===== src/rtl/buf_arb_pkg.sv =====
// Shared types and constants for the endpoint data buffer arbiter.
// The build option BUF_TIMEOUT_EN is consumed by data_buffer_arbiter.
package buf_arb_pkg;

    localparam int BUF_DEPTH = 64;

    typedef enum logic [2:0] {
        ST_IDLE       = 3'd0,
        ST_HOST_FILL  = 3'd1,
        ST_TX_SEND    = 3'd2,
        ST_RX_FILL    = 3'd3,
        ST_HOST_DRAIN = 3'd4
    } arb_state_e;

endpackage


===== src/rtl/data_buffer_arbiter_if.sv =====
// Request/strobe bundle between the requesters, the data buffer and the arbiter.
// master = environment side (requesters + buffer), slave = arbiter side.
interface data_buffer_arbiter_if;

    logic [6:0] buffer_occupancy;
    logic       host_wr;
    logic       host_rd;
    logic       host_tx_go;
    logic       rx_start;
    logic       rx_store;
    logic       rx_done;
    logic       rx_error;
    logic       tx_get;
    logic       tx_done;

    logic       store_tx_data;
    logic       store_rx_packet_data;
    logic       get_rx_data;
    logic       get_tx_packet_data;
    logic       flush;
    logic       clear;
    logic       tx_send;
    logic       rx_nak;
    logic       rx_data_ready;
    logic       overflow_err;
    logic       underrun_err;
    logic [2:0] arb_state;

    modport master (
        output buffer_occupancy, host_wr, host_rd, host_tx_go, rx_start,
               rx_store, rx_done, rx_error, tx_get, tx_done,
        input  store_tx_data, store_rx_packet_data, get_rx_data,
               get_tx_packet_data, flush, clear, tx_send, rx_nak,
               rx_data_ready, overflow_err, underrun_err, arb_state
    );

    modport slave (
        input  buffer_occupancy, host_wr, host_rd, host_tx_go, rx_start,
               rx_store, rx_done, rx_error, tx_get, tx_done,
        output store_tx_data, store_rx_packet_data, get_rx_data,
               get_tx_packet_data, flush, clear, tx_send, rx_nak,
               rx_data_ready, overflow_err, underrun_err, arb_state
    );

endinterface


===== src/rtl/buf_arb_timer.sv =====
// RX inter-byte watchdog: counts enabled cycles since the last restart and
// flags expiry on the LIMIT-th consecutive enabled cycle without a restart.
module buf_arb_timer #(
    parameter int LIMIT = 1024
) (
    input  logic clk,
    input  logic rst,
    input  logic restart,
    input  logic enable,
    output logic expired
);

    localparam int CW = (LIMIT > 2) ? $clog2(LIMIT) : 1;

    logic [CW-1:0] r_count;
    logic          w_at_limit;

    assign w_at_limit = (r_count == CW'(LIMIT - 1));
    assign expired    = enable && !restart && w_at_limit;

    // Saturating cycle counter, cleared by reset or restart
    always_ff @(posedge clk) begin
        if (rst) begin
            r_count <= '0;
        end else if (restart) begin
            r_count <= '0;
        end else if (enable && !w_at_limit) begin
            r_count <= r_count + CW'(1);
        end else begin
            r_count <= r_count;
        end
    end

endmodule


===== src/rtl/data_buffer_arbiter.sv =====
// Ownership arbiter for the 64-byte endpoint buffer (host / USB RX / USB TX).
// Optional RX watchdog enabled by defining BUF_TIMEOUT_EN.
module data_buffer_arbiter
    import buf_arb_pkg::*;
#(
    parameter int DEPTH          = BUF_DEPTH,
    parameter int TIMEOUT_CYCLES = 1024
) (
    input  logic                  clk,
    input  logic                  rst,
    data_buffer_arbiter_if.slave  bus
);

    if (DEPTH < 1 || DEPTH > 127 || TIMEOUT_CYCLES < 2) begin : g_cfg_check
        $error("data_buffer_arbiter: DEPTH must be 1..127 and TIMEOUT_CYCLES >= 2");
    end

    arb_state_e r_state;
    arb_state_e w_next;
    logic       r_rx_data_ready;

    logic w_has_room;
    logic w_has_data;
    logic w_last_byte;
    logic w_timeout;

    logic w_store_tx, w_store_rx, w_get_rx, w_get_tx;
    logic w_flush, w_clear, w_tx_send, w_rx_nak, w_overflow, w_underrun;

    assign w_has_room  = (bus.buffer_occupancy < 7'(DEPTH));
    assign w_has_data  = (bus.buffer_occupancy != 7'd0);
    assign w_last_byte = (bus.buffer_occupancy == 7'd1);

`ifdef BUF_TIMEOUT_EN
    logic w_tmr_restart;
    logic w_tmr_enable;

    assign w_tmr_restart = (r_state != ST_RX_FILL) || bus.rx_store;
    assign w_tmr_enable  = (r_state == ST_RX_FILL);

    buf_arb_timer #(
        .LIMIT   (TIMEOUT_CYCLES)
    ) u_timer (
        .clk     (clk),
        .rst     (rst),
        .restart (w_tmr_restart),
        .enable  (w_tmr_enable),
        .expired (w_timeout)
    );
`else
    assign w_timeout = 1'b0;
`endif

    // Next-state and gated strobes; everything stays low while rst is held
    always_comb begin
        w_next     = r_state;
        w_store_tx = 1'b0;
        w_store_rx = 1'b0;
        w_get_rx   = 1'b0;
        w_get_tx   = 1'b0;
        w_flush    = 1'b0;
        w_clear    = 1'b0;
        w_tx_send  = 1'b0;
        w_rx_nak   = 1'b0;
        w_overflow = 1'b0;
        w_underrun = 1'b0;
        if (rst) begin
            w_next = ST_IDLE;
        end else begin
            case (r_state)
                ST_IDLE: begin
                    if (bus.rx_start) begin
                        w_next     = ST_RX_FILL;
                        w_flush    = 1'b1;
                        w_overflow = bus.host_wr;
                    end else if (bus.host_wr) begin
                        w_next     = ST_HOST_FILL;
                        w_store_tx = 1'b1;
                    end else begin
                        w_next = ST_IDLE;
                    end
                end
                ST_HOST_FILL: begin
                    w_store_tx = bus.host_wr && w_has_room;
                    w_overflow = bus.host_wr && !w_has_room;
                    w_rx_nak   = bus.rx_start;
                    if (bus.host_tx_go) begin
                        w_next    = ST_TX_SEND;
                        w_tx_send = 1'b1;
                    end else begin
                        w_next = ST_HOST_FILL;
                    end
                end
                ST_TX_SEND: begin
                    w_get_tx   = bus.tx_get && w_has_data;
                    w_underrun = bus.tx_get && !w_has_data;
                    w_rx_nak   = bus.rx_start;
                    if (bus.tx_done) begin
                        w_next  = ST_IDLE;
                        w_flush = 1'b1;
                    end else begin
                        w_next = ST_TX_SEND;
                    end
                end
                ST_RX_FILL: begin
                    w_store_rx = bus.rx_store && w_has_room;
                    w_overflow = bus.rx_store && !w_has_room;
                    // A watchdog expiry is handled exactly like a bad packet
                    if (bus.rx_error || w_timeout) begin
                        w_next  = ST_IDLE;
                        w_clear = 1'b1;
                    end else if (bus.rx_done) begin
                        w_next = ST_HOST_DRAIN;
                    end else begin
                        w_next = ST_RX_FILL;
                    end
                end
                ST_HOST_DRAIN: begin
                    w_get_rx   = bus.host_rd && w_has_data;
                    w_underrun = bus.host_rd && !w_has_data;
                    w_overflow = bus.host_wr;
                    w_rx_nak   = bus.rx_start;
                    if (bus.host_rd && w_last_byte) begin
                        w_next = ST_IDLE;
                    end else begin
                        w_next = ST_HOST_DRAIN;
                    end
                end
                default: begin
                    w_next = ST_IDLE;
                end
            endcase
        end
    end

    // State register and the registered drain-ready flag
    always_ff @(posedge clk) begin
        if (rst) begin
            r_state         <= ST_IDLE;
            r_rx_data_ready <= 1'b0;
        end else begin
            r_state         <= w_next;
            r_rx_data_ready <= (w_next == ST_HOST_DRAIN);
        end
    end

    assign bus.store_tx_data        = w_store_tx;
    assign bus.store_rx_packet_data = w_store_rx;
    assign bus.get_rx_data          = w_get_rx;
    assign bus.get_tx_packet_data   = w_get_tx;
    assign bus.flush                = w_flush;
    assign bus.clear                = w_clear;
    assign bus.tx_send              = w_tx_send;
    assign bus.rx_nak               = w_rx_nak;
    assign bus.overflow_err         = w_overflow;
    assign bus.underrun_err         = w_underrun;
    assign bus.rx_data_ready        = r_rx_data_ready && !rst;
    assign bus.arb_state            = rst ? ST_IDLE : r_state;

endmodule


===== src/flat_wrapper.sv =====
// flat-port wrapper written by rule: the top's interface ports become plain ports
module data_buffer_arbiter_flat import buf_arb_pkg::*;
#(
    parameter int DEPTH          = BUF_DEPTH,
    parameter int TIMEOUT_CYCLES = 1024
)
  (clk, rst, bus_buffer_occupancy, bus_host_wr, bus_host_rd, bus_host_tx_go, bus_rx_start, bus_rx_store, bus_rx_done, bus_rx_error, bus_tx_get, bus_tx_done, bus_store_tx_data, bus_store_rx_packet_data, bus_get_rx_data, bus_get_tx_packet_data, bus_flush, bus_clear, bus_tx_send, bus_rx_nak, bus_rx_data_ready, bus_overflow_err, bus_underrun_err, bus_arb_state);
  data_buffer_arbiter_if bus_i ();
  input  logic clk;
  input  logic rst;
  input wire logic [$bits(bus_i.buffer_occupancy)-1:0] bus_buffer_occupancy;
  input wire logic [$bits(bus_i.host_wr)-1:0] bus_host_wr;
  input wire logic [$bits(bus_i.host_rd)-1:0] bus_host_rd;
  input wire logic [$bits(bus_i.host_tx_go)-1:0] bus_host_tx_go;
  input wire logic [$bits(bus_i.rx_start)-1:0] bus_rx_start;
  input wire logic [$bits(bus_i.rx_store)-1:0] bus_rx_store;
  input wire logic [$bits(bus_i.rx_done)-1:0] bus_rx_done;
  input wire logic [$bits(bus_i.rx_error)-1:0] bus_rx_error;
  input wire logic [$bits(bus_i.tx_get)-1:0] bus_tx_get;
  input wire logic [$bits(bus_i.tx_done)-1:0] bus_tx_done;
  output wire logic [$bits(bus_i.store_tx_data)-1:0] bus_store_tx_data;
  output wire logic [$bits(bus_i.store_rx_packet_data)-1:0] bus_store_rx_packet_data;
  output wire logic [$bits(bus_i.get_rx_data)-1:0] bus_get_rx_data;
  output wire logic [$bits(bus_i.get_tx_packet_data)-1:0] bus_get_tx_packet_data;
  output wire logic [$bits(bus_i.flush)-1:0] bus_flush;
  output wire logic [$bits(bus_i.clear)-1:0] bus_clear;
  output wire logic [$bits(bus_i.tx_send)-1:0] bus_tx_send;
  output wire logic [$bits(bus_i.rx_nak)-1:0] bus_rx_nak;
  output wire logic [$bits(bus_i.rx_data_ready)-1:0] bus_rx_data_ready;
  output wire logic [$bits(bus_i.overflow_err)-1:0] bus_overflow_err;
  output wire logic [$bits(bus_i.underrun_err)-1:0] bus_underrun_err;
  output wire logic [$bits(bus_i.arb_state)-1:0] bus_arb_state;
  assign bus_i.buffer_occupancy = bus_buffer_occupancy;
  assign bus_i.host_wr = bus_host_wr;
  assign bus_i.host_rd = bus_host_rd;
  assign bus_i.host_tx_go = bus_host_tx_go;
  assign bus_i.rx_start = bus_rx_start;
  assign bus_i.rx_store = bus_rx_store;
  assign bus_i.rx_done = bus_rx_done;
  assign bus_i.rx_error = bus_rx_error;
  assign bus_i.tx_get = bus_tx_get;
  assign bus_i.tx_done = bus_tx_done;
  assign bus_store_tx_data = bus_i.store_tx_data;
  assign bus_store_rx_packet_data = bus_i.store_rx_packet_data;
  assign bus_get_rx_data = bus_i.get_rx_data;
  assign bus_get_tx_packet_data = bus_i.get_tx_packet_data;
  assign bus_flush = bus_i.flush;
  assign bus_clear = bus_i.clear;
  assign bus_tx_send = bus_i.tx_send;
  assign bus_rx_nak = bus_i.rx_nak;
  assign bus_rx_data_ready = bus_i.rx_data_ready;
  assign bus_overflow_err = bus_i.overflow_err;
  assign bus_underrun_err = bus_i.underrun_err;
  assign bus_arb_state = bus_i.arb_state;
  data_buffer_arbiter #(.DEPTH(DEPTH), .TIMEOUT_CYCLES(TIMEOUT_CYCLES)) u_core (.clk(clk), .rst(rst), .bus(bus_i));
endmodule

===== config.mk =====
export PLATFORM = asap7
export DESIGN_NAME = data_buffer_arbiter_flat
export DESIGN_NICKNAME = d
export VERILOG_FILES = /design/src/rtl/buf_arb_pkg.sv /design/src/rtl/data_buffer_arbiter_if.sv /design/src/rtl/buf_arb_timer.sv /design/src/rtl/data_buffer_arbiter.sv /design/src/flat_wrapper.sv
export SDC_FILE = /design/constraint.sdc
export NUM_CORES = 1
export LEC_CHECK = 0
export BUFFER_PORTS_ARGS = -buffer_cell BUFx4_ASAP7_75t_R
export CORE_UTILIZATION = 39
export CORNER = BC
export DETAILED_ROUTE_END_ITERATION = 8
export PLACE_DENSITY_LB_ADDON = 0.2
export SETUP_SLACK_MARGIN = 10.0
export SYNTH_ARGS = -nofsm -noshare
export SYNTH_HDL_FRONTEND = slang
export SYNTH_SLANG_ARGS = --single-unit

===== constraint.sdc =====
# times in ps, capacitances in fF
create_clock -name clk -period 130 [get_ports clk]
set_input_delay 6.5 -clock clk [delete_from_list [all_inputs] [get_ports clk]]
set_output_delay 6.5 -clock clk [all_outputs]
set_load 2 [all_outputs]

### After elaboration in Yosys (flattened, before gate mapping)

Cells that the tools add are included.
W data, S select, Z words.

* output and inout bits: 14
* logic and storage cells: 62
* input port bits: 18
* register bits: 4

* magnitude comparators: 1
* reduce and logical (&&, ||, !) cells: 16
* equal/unequal tests: 6
* multiplexer cells: 37

Operators by type and width (number)
* $mux W1: 24
* $mux W3: 6
* $pmux W3 S5: 1
* $logic_and A1 B1 Y1: 10
* $eq A7 B1 Y1 const B: 1
* $lt A7 B7 Y1 const B: 1
* $reduce_bool A7 Y1: 1
* $eq A3 B2 Y1 const B: 2
* $eq A3 B3 Y1 const B: 2
* $pmux W1 S2: 3
* $mux W2: 2
* $pmux W1 S4: 1
* $eq A3 B1 Y1 const B: 1
* $logic_not A1 Y1: 3
* $logic_not A3 Y1: 1
* $reduce_or A3 Y1: 1

### Longest topological paths before layout

Gate-level depths: netlist (run 1).

* depth after elaboration: 6
* depth in mapped cells: 5

### Worst setup path before layout (run 1)

No wires, ideal clock.

* path kind: flip-flop to flip-flop
* from: register u_core.r_state[0]
* to: register u_core.r_rx_data_ready
* clock period less this slack: 142.1 ps
* stages on the path, launching flop included: 6
* library setup time: 15.1 ps
* slack: -12.1 ps
* path buffers: 1
* arrival time: 127.1 ps
* required time: 114.9 ps
* cell sequence: DFFHQNx1 BUFx3 INVx1 AND2x2 AND4x1 OA21x2

* word-level cells in the longest chain between the ends: 4
* elaborated cells between the ends (all ways): 8
* classes of those cells: 5 x eq/ne; 2 x mux; 1 x reduce/logical

Ends and longest elaborated chain
* start, declared: RTL line data_buffer_arbiter.sv:18 `arb_state_e r_state;`
* start signal, assigned: RTL line data_buffer_arbiter.sv:142 `r_state <= w_next;`
* $eq A3 B3 Y1 (tied with other cells): RTL line data_buffer_arbiter.sv:70 `case (r_state)`
* $pmux W3 S5 *: RTL line data_buffer_arbiter.sv:70
* $mux W3 *: RTL line data_buffer_arbiter.sv:67 `if (rst) begin`
* $eq A3 B3 Y1 *: RTL line data_buffer_arbiter.sv:143 `r_rx_data_ready <= (w_next == ST_HOST_DRAIN);`
* end signal, assigned: RTL line data_buffer_arbiter.sv:143
* end, declared: RTL line data_buffer_arbiter.sv:20 `logic r_rx_data_ready;`

Mark *: on every way between the ends. The rest lies on a longest branch, timed or not.
A chain may end at the register's enable or synchronous reset.

### Final worst setup path (run 1)

* from: register u_core.r_state[1]
* to: output port bus_rx_nak

* word-level cells in the longest chain between the ends: 4
* elaborated cells between the ends (all ways): 6
* classes of those cells: 3 x eq/ne; 2 x mux; 1 x reduce/logical

Ends and longest elaborated chain
* $eq A3 B1 Y1 (tied with other cells): RTL line data_buffer_arbiter.sv:70
* $reduce_or A3 Y1 (no line) *
* $mux W1 *: RTL line data_buffer_arbiter.sv:70
* $mux W1 *: RTL line data_buffer_arbiter.sv:67
* end, declared: RTL line flat_wrapper.sv:28 `output wire logic [$bits(bus_i.rx_nak)-1:0] bus_rx_nak;`

Marked as above.

==> results of run 1 <==
==> routing by layer <==
layer / global-route usage, % / wire (um) / share of wire [%]
M7: 0 / 0 / 0
M6: 0 / 0 / 0
M5: 2.91 / 11 / 4.9
M4: 3.31 / 28 / 13
M3: 13.7 / 113 / 50
M2: 14.5 / 70 / 31
==> cell usage in the layout (no fill, tap or decap), drive strengths merged <==
cell	count
OR3	1
OA21	6
INV	8
NAND3	1
DFFHQN	3
AND3	8
AND4	4
NAND2	2
XOR2	2
OR5	1
AOI21	3
BUF	53
AO21	5
NOR2	6
OR4	4
AND2	4
AND5	1
==> power by group through the flow <==
stage / combinational, W / sequential, W / clock [W]
6_report: 0.000161 / 0.0000436 / 0.0000592
5_1_grt: 0.000165 / 0.0000436 / 0.0000609
4_1_cts: 0.000157 / 0.0000435 / 0.0000579
3_5_place_dp: 0.000129 / 0.0000437 / 0
3_3_place_gp: 0.000128 / 0.0000436 / 0
2_1_floorplan: 0.0000800 / 0.0000438 / 0
==> metrics by stage <==
stage | setup slack, ps | area (um2)
CTS | -36.4 | 12.8
global route | -41.2 | 13.2
finish | -40.6 | 13.2
global placement | -15.1 | 11.2
detailed placement | -17.0 | 11.2
floorplan | -4.42 | 6.84
==> cells by family (layout without fill, tap and decap cells) <==
group	Yosys count	in the layout	synth area share (%)
buf+inv	13	61	12.5
compound gates	14	14	21.1
xor+xnor	2	2	4.82
flops	3	3	13.2
simple gates	32	32	48.5
==> final timing paths <==
path,startpoint,end,slack (ps)
worst min register to register,u_core.r_rx_data_ready,u_core.r_state[1],76
worst max register to register,u_core.r_state[0],u_core.r_state[0],-22
worst min-delay path,bus_tx_done,u_core.r_state[1],8
worst max-delay path,u_core.r_state[1],bus_rx_nak,-41
==> worst max-delay path, delay by kind of cell, from the launching register on <==
family | cells | cell delay, ps
AND/OR/NAND/NOR | 2 | 39
AO/OA/AOI/OAI | 1 | 12
buffers and inverters | 3 | 42
flip-flops | 1 | 44
==> sequential cells by signal, indices dropped and copies added (netlist names) <==
signal and cells:
u_core.r_state 2, u_core.r_rx_data_ready 1
==> cell type report <==
| type | count | area (um2) | area share, % |
|---|---|---|---|
| Timing Repair Buffer | 49 | 5.44 | 41.1 |
| Multi-Input combinational cell | 48 | 5.35 | 40.5 |
| Sequential cell | 3 | 0.875 | 6.62 |
| Tap cell | 28 | 0.816 | 6.17 |
| Inverter | 8 | 0.452 | 3.42 |
| Clock buffer | 4 | 0.292 | 2.21 |
==> timing repair <==
item | in CTS | in global routing
gates resized for setup | 20 | 10
setup buffers | 6 | 1
endpoints found under the setup margin | 17 | 17
hold buffers | 0 | 0
pin swaps | 13 | 4
gates cloned | 1 | 1
hold endpoints to repair | 0 | 0
==> results.toml, run 1 <==
[power_and_ir_drop]
power_switching_share_pct = 33.7
cellLeakagePower_nw = 10.4
power.combinational.fraction_pct = 61.0
intPower_w = 0.000175
fraction_of_power_consumed_by_the_clock_network_pct = 22.4
netSwitchingPower_w = 0.0000888
power.ir.vdd_worst_uv = 5740
power_density_nw_per_um2 = 19900
design_power_total_w = 0.000264
sequentialPowerShare_pct = 16.5

[yosys]
sequential_to_total_area_share_from_yosys_stat_pct = 13.2
synth_top_cell_by_area = "DFFHQNx1"
yosysUniqueCellTypes = 20
post_synth.cell_area_avg_um2 = 0.104
synth_top_cell_area_share_pct = 13.2
synth.cells.most_frequent = "AND3x1, INVx1, NOR2x1, OA21x2, AO21x1"
post_synth_main_area_contributors = "DFFHQNx1, AND3x1, OA21x2, NOR2x1, AO21x1"
syn-num-nets = 82
synth-warning-count = 1
synth-async-reset-ratio_pct = 0
synth_most_common_cell = "AND3x1"
ys_dominant_reg_cell = "DFFHQNx1"
netlist_instances = 64
syn_area_um2 = 6.65
synth-seq-cells = 3

[grt]
grtUsageTotal_pct = 7.02
maximum_number_of_pins_on_one_net_before_global_route_repair = 10
first_global_vias = 805
globalRoute.totalOverflow = 0
global_route_wire_length_before_repair_um = 333

[cells_and_area]
post-route-util_pct = 86.4
insertedDiodeCount = 0
drive_above_1_share_pct = 65.2
layout.nets = 131
final.fill_count = 66
layoutNonFillerInstCount = 140
flow.area_growth_from_synthesis_pct = 98.9

[hold_path]
min_delay_path_depth = 4
hold_path_class = "input pin to flip-flop"

[timing]
rsz0062_at_grt = "true"
final.hold.worst_slack_ps = 7.88
finalWorstSetupSlack_ps = -40.6
tns_ps = -387
timing_hold_violations_final = 0
slew_headroom_pct = 86.9
timing.final.max_slew_violations = 0
max_freq_mhz = 5860
final.min_clock_period_ps = 171
fin_skew_ps = 0.941
share_of_the_cycle_needed_by_the_critical_path_after_routing_pct = 131
tightest_slew_ps = 41.9
setup_viol = 17

[drt]
drc = 0
dr_total_vias = 837
detail_route.iter0.violations = 14
routed_wirelength_um = 224
drt-wirelength-per-cell_um = 1.60
postRouteAntennaNets = 0
firstDrtPassIters = 2
post_drt_via_cell_ratio = 5.98

[worst_setup_path]
critical-path-max-stage-delay_ps = 44
worst_setup_path_start_kind = "flip-flop"
timing.critical_path.to_type = "output port"
cell_by_cell_listing_of_the_critical_path = "BUFx6f > INVx5 > AND3x4 > AO21x1 > AND3x1 > BUFx4f"
ff2ff_path_depth = 6
wp_data_arrival_ps = 164
worst-path-max-fanout = 5
critical_path_required_ps = 124
critical-path-slowest-cell = "DFFHQNx1"
path_class = "flip-flop to output port"

[cts]
clock_slew_seen_by_the_registers_of_the_worst_setup_and_hold_paths_ps = 8
cts_max_path_buffers = 2
cts_inserted_buffers = 3
clock_sinks = 3
cts_root_buf = "BUFx2"
clock_tree_from_tritoncts = "done"
clk-insertion-delay-late_ps = 25
cts_max_level = 1

[floorplan]
number_of_standard_cell_rows_in_the_floorplan = 14
dieArea_um2 = 37.6
dieWidth_um = 6.13
fp.dieH_um = 6.13
initial_cell_density_of_the_core_pct = 43.4
floorplan.io_pins = 32
floorplan.core_area_um2 = 15.3

[placed_design]
gp_congestion = 0.499
dp_hpwl_um = 147
placed_cells = 127
buffer_ports.inserted = 31

[run_status]
failed_checks = "setup timing"
outcome = "finished with violations"

[run]
cap_viol_max_count = 0
(Power assumes the default switching activity.)
==> run 2, diff against run 1 <==
PLACE_DENSITY_LB_ADDON = 0.3   (was 0.2)
==> run 2 against run 1 <==
Die area did not move. Largest cell class unchanged. The run still ends with setup timing unresolved. Design area shrank 0.33%. First-iteration DRC count is 71% lower. Wire length increased by 4.9%. Utilization down 0.29 points. Highest routed layer unchanged. Count of clock-buffer cells in the layout unchanged. Critical path depth stayed put. Global-route usage is 1.3 points higher. Combinational power hardly changed.
==> results.toml, run 2 (synthesis results as in run 1) <==
[run_status]
outcome = "finished with violations"
failed_checks = "setup timing"

[cells_and_area]
layout_commonest_cell = "BUFx4"
final.fill_count = 71
flow.area_growth_from_synthesis_pct = 98.3
insertedDiodeCount = 0
final_cell_mix = "BUFx4, BUFx3, BUFx4f"
multiInputGateArea_um2 = 5.29
post-route-util_pct = 86.1
design_area_um2 = 13.2
final-seq-area_um2 = 0.875
reg.largest.list = "u_core.r_state x2, u_core.r_rx_data_ready x1"
drive_above_1_share_pct = 64.9
top_register = "u_core.r_state"
largest_reg_flops = 2
layout.nets = 133

[cts]
cts_max_path_buffers = 2
cts_hold_buffers = 0
cts_inserted_buffers = 3
clock_slew_seen_by_the_registers_of_the_worst_setup_and_hold_paths_ps = 7
clk-insertion-delay-late_ps = 26
clock_tree_from_tritoncts = "done"
clock_sinks = 3
cts_max_level = 1
cts_root_buf = "BUFx2"

[timing]
timing_hold_violations_final = 0
rsz0062_at_grt = "true"
tightest_slew_ps = 39.3
setup_viol = 16
finalWorstSetupSlack_ps = -42.9
share_of_the_cycle_needed_by_the_critical_path_after_routing_pct = 133
final.min_clock_period_ps = 173
slew_headroom_pct = 87.7
max_freq_mhz = 5780
fin_skew_ps = 0.811
timing.final.max_slew_violations = 0

[worst_setup_path]
critical_path_required_ps = 124
launching_instance_or_port_of_the_critical_path = "u_core.r_state[1]"
critical-path-slowest-cell = "DFFHQNx1"
ff2ff_path_depth = 7
critical-path-top-delay-family = "flip-flops"
crit_buf_inv = 2
wp_data_arrival_ps = 166
worst-path-max-fanout = 3
crit-reg2reg-launch = "u_core.r_state[1]"
worst_setup_path_start_kind = "flip-flop"
timing.critical_path.to_type = "output port"
path_class = "flip-flop to output port"
reg2reg_slack_ps = -30
worstReg2RegEnd = "u_core.r_state[0]"
critical-path-max-stage-delay_ps = 40
cell_by_cell_listing_of_the_critical_path = "BUFx3 > NAND2x1 > OA21x2 > AO21x1 > AND5x2 > BUFx6f"

[grt]
first_global_vias = 823
maximum_number_of_pins_on_one_net_before_global_route_repair = 8
global_route_wire_length_before_repair_um = 368
globalRoute.totalOverflow = 0
grtUsageTotal_pct = 8.31

[floorplan]
dieWidth_um = 6.13
floorplan.core_area_um2 = 15.3
number_of_standard_cell_rows_in_the_floorplan = 14
fp.dieH_um = 6.13
dieArea_um2 = 37.6
floorplan.io_pins = 32
initial_cell_density_of_the_core_pct = 43.4

[drt]
detail_route.iter0.violations = 4
drc = 0
postRouteAntennaNets = 0
drt-wirelength-per-cell_um = 1.65
routed_wirelength_um = 235
firstDrtPassIters = 2
dr_total_vias = 856
post_drt_via_cell_ratio = 6.03

[power_and_ir_drop]
power_density_nw_per_um2 = 20100
cellLeakagePower_nw = 10.2
power.ir.vdd_worst_uv = 5120

[placed_design]
gp_congestion = 0.487
dp_hpwl_um = 155
buffer_ports.inserted = 31
detailedPlace.worstSlack_ps = -17.8
postPlaceCellArea_um2 = 11.3

[hold_path]
min_delay_path_depth = 4
worst_hold_startpoint = "bus_tx_done"
hold_path_end = "u_core.r_state[1]"
hold_path_class = "input pin to flip-flop"

[run]
cap_viol_max_count = 0
==> run 2: tightest hold or removal path, stage by stage <==
cell,delay [ps]
BUFx4,15
INVx1,6
AOI21x1,10
AOI21x1,7
==> run 2: area by class of cell <==
class / instances / share of cell area, %
inverters: 8 / 3.32
repair buffers: 51 / 41.5
multi-input cells: 48 / 40.2
clock buffers: 4 / 2.21
well taps: 28 / 6.19
flip-flops and latches: 3 / 6.64
==> run 2: report_power, final <==
| group | internal (W) | switching (W) | total (W) | leakage, nW |
|---|---|---|---|---|
| Combinational | 0.0000956 | 0.0000661 | 0.000162 | 9.53 |
| Sequential | 0.0000401 | 0.00000334 | 0.0000434 | 0.485 |
| Clock | 0.0000401 | 0.0000194 | 0.0000595 | 0.174 |
| Total | 0.000176 | 0.0000889 | 0.000265 | 10.2 |
==> run 2: how the worst max path moves through the flow <==
stage	end	slack, ps	cells after the start
after global placement	bus_rx_nak	-16	6
after global routing	bus_underrun_err	-46	6
after CTS	bus_underrun_err	-41	5
after detailed placement	bus_rx_nak	-18	6
final	bus_underrun_err	-43	6
after floorplan	u_core.r_state[0]	-4	5
==> run 2: layer usage <==
metal | up-vias | wire length (um) | share of wire [%] | track usage, %
M2 | 432 | 80 | 34 | 15.6
M4 | 16 | 32 | 14 | 3.54
M6 | 0 | 0 | 0 | 0
M5 | 0 | 14 | 6.0 | 5.10
M1 | 324 | - | - | -
M7 | - | 0 | 0 | 0
M3 | 84 | 107 | 46 | 16.5
==> run 2: metrics by stage <==
step                      setup TNS, ps  cells  hold WS, ps  total power, W
after floorplan                   -9.92     64         16.0        0.000124
after global placement             -115    129         34.4        0.000169
after detailed placement           -129    129         34.8        0.000170
after CTS                          -395    139         6.96        0.000257
after global routing               -511    142         9.02        0.000271
final                              -454    142         8.93        0.000265
==> run 2: repair_timing <==
item                                    CTS  global route
gates cloned                              1             0
pin swaps                                14             5
resized for setup                        25             0
endpoints found under the setup margin   17            17
setup buffers                             5             3
==> run 3, diff against run 2 <==
BUFFER_PORTS_ARGS = not set   (was -buffer_cell BUFx4_ASAP7_75t_R)
CORE_AREA = 1 1 5.1 5.3   (was not set)
CORE_UTILIZATION = not set   (was 39)
DIE_AREA = 0 0 6.1 6.3   (was not set)
DONT_BUFFER_PORTS = 1   (was not set)
==> run 3 against run 2 <==
First-iteration DRC count rose to 2.8 times the previous value. Non-clock buffer count down 25. Clock skew shrank 0.097 ps. The run still ends with setup timing unresolved.
==> results.toml, run 3 (synthesis results as in run 1) <==
[run_status]
outcome = "finished with violations"
failed_checks = "setup timing"

[power_and_ir_drop]
design_power_total_w = 0.000232
power.ir.vdd_worst_uv = 4180
cellLeakagePower_nw = 7.54
power_density_nw_per_um2 = 22300

[worst_setup_path]
launching_instance_or_port_of_the_critical_path = "u_core.r_state[1]"
cell_by_cell_listing_of_the_critical_path = "BUFx6f > INVx5 > BUFx6f > AO21x1 > AND3x1 > OA21x2"
critical-path-slowest-cell = "DFFHQNx1"
crit-reg2reg-launch = "u_core.r_state[0]"
critical-path-top-delay-family = "flip-flops"
path_class = "flip-flop to output port"
worst_setup_path_start_kind = "flip-flop"
critical_path_required_ps = 124
critical_path_depth = 6
worstReg2RegEnd = "u_core.r_state[1]"
ff2ff_path_depth = 6
timing.critical_path.to_type = "output port"
worst-path-max-fanout = 8
worst_path_most_repeated_cell = "BUFx6f"
crit_end = "bus_overflow_err"
crit_buf_inv = 3
reg2reg_slack_ps = -17
critical-path-max-stage-delay_ps = 41
wp_data_arrival_ps = 156

[cells_and_area]
top_register = "u_core.r_state"
design_area_um2 = 10.4
insertedDiodeCount = 0
largest_reg_flops = 2
layout.nets = 108
final_cell_mix = "BUFx3, BUFx2, OA21x2, AND3x1, BUFx6f"
reg.largest.list = "u_core.r_state x2, u_core.r_rx_data_ready x1"
layout_commonest_cell = "BUFx3"
final.fill_count = 104
drive_above_1_share_pct = 58.4
flow.area_growth_from_synthesis_pct = 56.6

[floorplan]
initial_cell_density_of_the_core_pct = 40.5
floorplan.core_area_um2 = 16.4
dieArea_um2 = 38.4
dieWidth_um = 6.10
fp.dieH_um = 6.30
floorplan.io_pins = 32
number_of_standard_cell_rows_in_the_floorplan = 15

[drt]
routed_wirelength_um = 183
drc = 0
dr_total_vias = 679
drt-wirelength-per-cell_um = 1.54
post_drt_via_cell_ratio = 5.71
firstDrtPassIters = 2
detail_route.iter0.violations = 11
postRouteAntennaNets = 0

[timing]
max_freq_mhz = 6170
tns_ps = -269
final.min_clock_period_ps = 162
timing_hold_violations_final = 0
timing.final.max_slew_violations = 0
tightest_slew_ps = 36.9
share_of_the_cycle_needed_by_the_critical_path_after_routing_pct = 125
slew_headroom_pct = 88.5
final.hold.worst_slack_ps = 1.87
fin_skew_ps = 0.715
finalWorstSetupSlack_ps = -32.0
setup_viol = 13
rsz0062_at_grt = "true"

[cts]
clk-insertion-delay-late_ps = 25
clock_sinks = 3
clock_tree_from_tritoncts = "done"
clock_slew_seen_by_the_registers_of_the_worst_setup_and_hold_paths_ps = 7
cts_max_path_buffers = 2
cts_root_buf = "BUFx2"
cts_inserted_buffers = 3
cts_max_level = 1

[grt]
grtUsageTotal_pct = 6.04
maximum_number_of_pins_on_one_net_before_global_route_repair = 9
global_route_wire_length_before_repair_um = 287
first_global_vias = 681
globalRoute.totalOverflow = 0

[run]
cap_viol_max_count = 0

[placed_design]
postPlaceCellArea_um2 = 8.22
gp_congestion = 0.525
dp_hpwl_um = 134
buffer_ports.inserted = 0

[hold_path]
hold_path_class = "input pin to flip-flop"
-- run 3: cell types whose count changed in the layout (fill, tap and decap cells not counted), sizes merged --
| cell | previous run | this run |
|---|---|---|
| BUF | 55 | 30 |
-- run 3: layout make-up --
class / count / area (um2) / area share, %
flip-flops and latches: 3 / 0.875 / 8.40
multi-input cells: 48 / 5.37 / 51.5
repair buffers: 26 / 2.54 / 24.4
well taps: 30 / 0.875 / 8.40
inverters: 8 / 0.467 / 4.48
clock buffers: 4 / 0.292 / 2.80
-- run 3: how the worst min path moves through the flow --
| stage | endpoint | start | cells after the start | slack (ps) |
|---|---|---|---|---|
| final | u_core.r_state[1] | rst | 3 | 2 |
| after detailed placement | u_core.r_state[1] | rst | 1 | 2 |
| after CTS | u_core.r_state[1] | rst | 3 | 1 |
| after global placement | u_core.r_state[1] | rst | 1 | 2 |
| after global routing | u_core.r_state[1] | rst | 3 | 1 |
| after floorplan | u_core.r_state[1] | bus_tx_done | 3 | 16 |
-- run 3: what timing repair did --
item / in CTS / in global routing
gates cloned: 1 / 0
gates resized for setup: 10 / 2
pin swaps: 16 / 8
setup buffers: 9 / 2
endpoints found under the setup margin: 14 / 17
endpoints found under the hold margin: 3 / 0
hold buffers: 5 / 0
-- run 3: power by group --
part | total (W) | switching [W] | leakage [nW] | internal [W]
logic | 0.000130 | 0.0000555 | 6.88 | 0.0000744
registers | 0.0000433 | 0.00000321 | 0.485 | 0.0000401
clock network | 0.0000588 | 0.0000187 | 0.174 | 0.0000401
-- run 3: worst min-delay path, cell delays in order --
cell     delay [ps]
BUFx2            10
BUFx2            14
AOI21x1           6
-- run 3: layer usage --
layer,wire length [um],global-route usage [%]
M2,55,10.2
M3,82,11.2
M4,29,4.36
M5,15,4.13
M6,0,0
M7,0,0
-- run 3: stage by stage --
step | util (%) | setup WS, ps | cells
floorplan | - | -4.42 | 64
global route | 63.5 | -36.7 | 119
detailed placement | 50.1 | -12.1 | 99
CTS | 62.5 | -32.2 | 118
finish | 63.5 | -32.0 | 119
global placement | 50.1 | -10.3 | 99
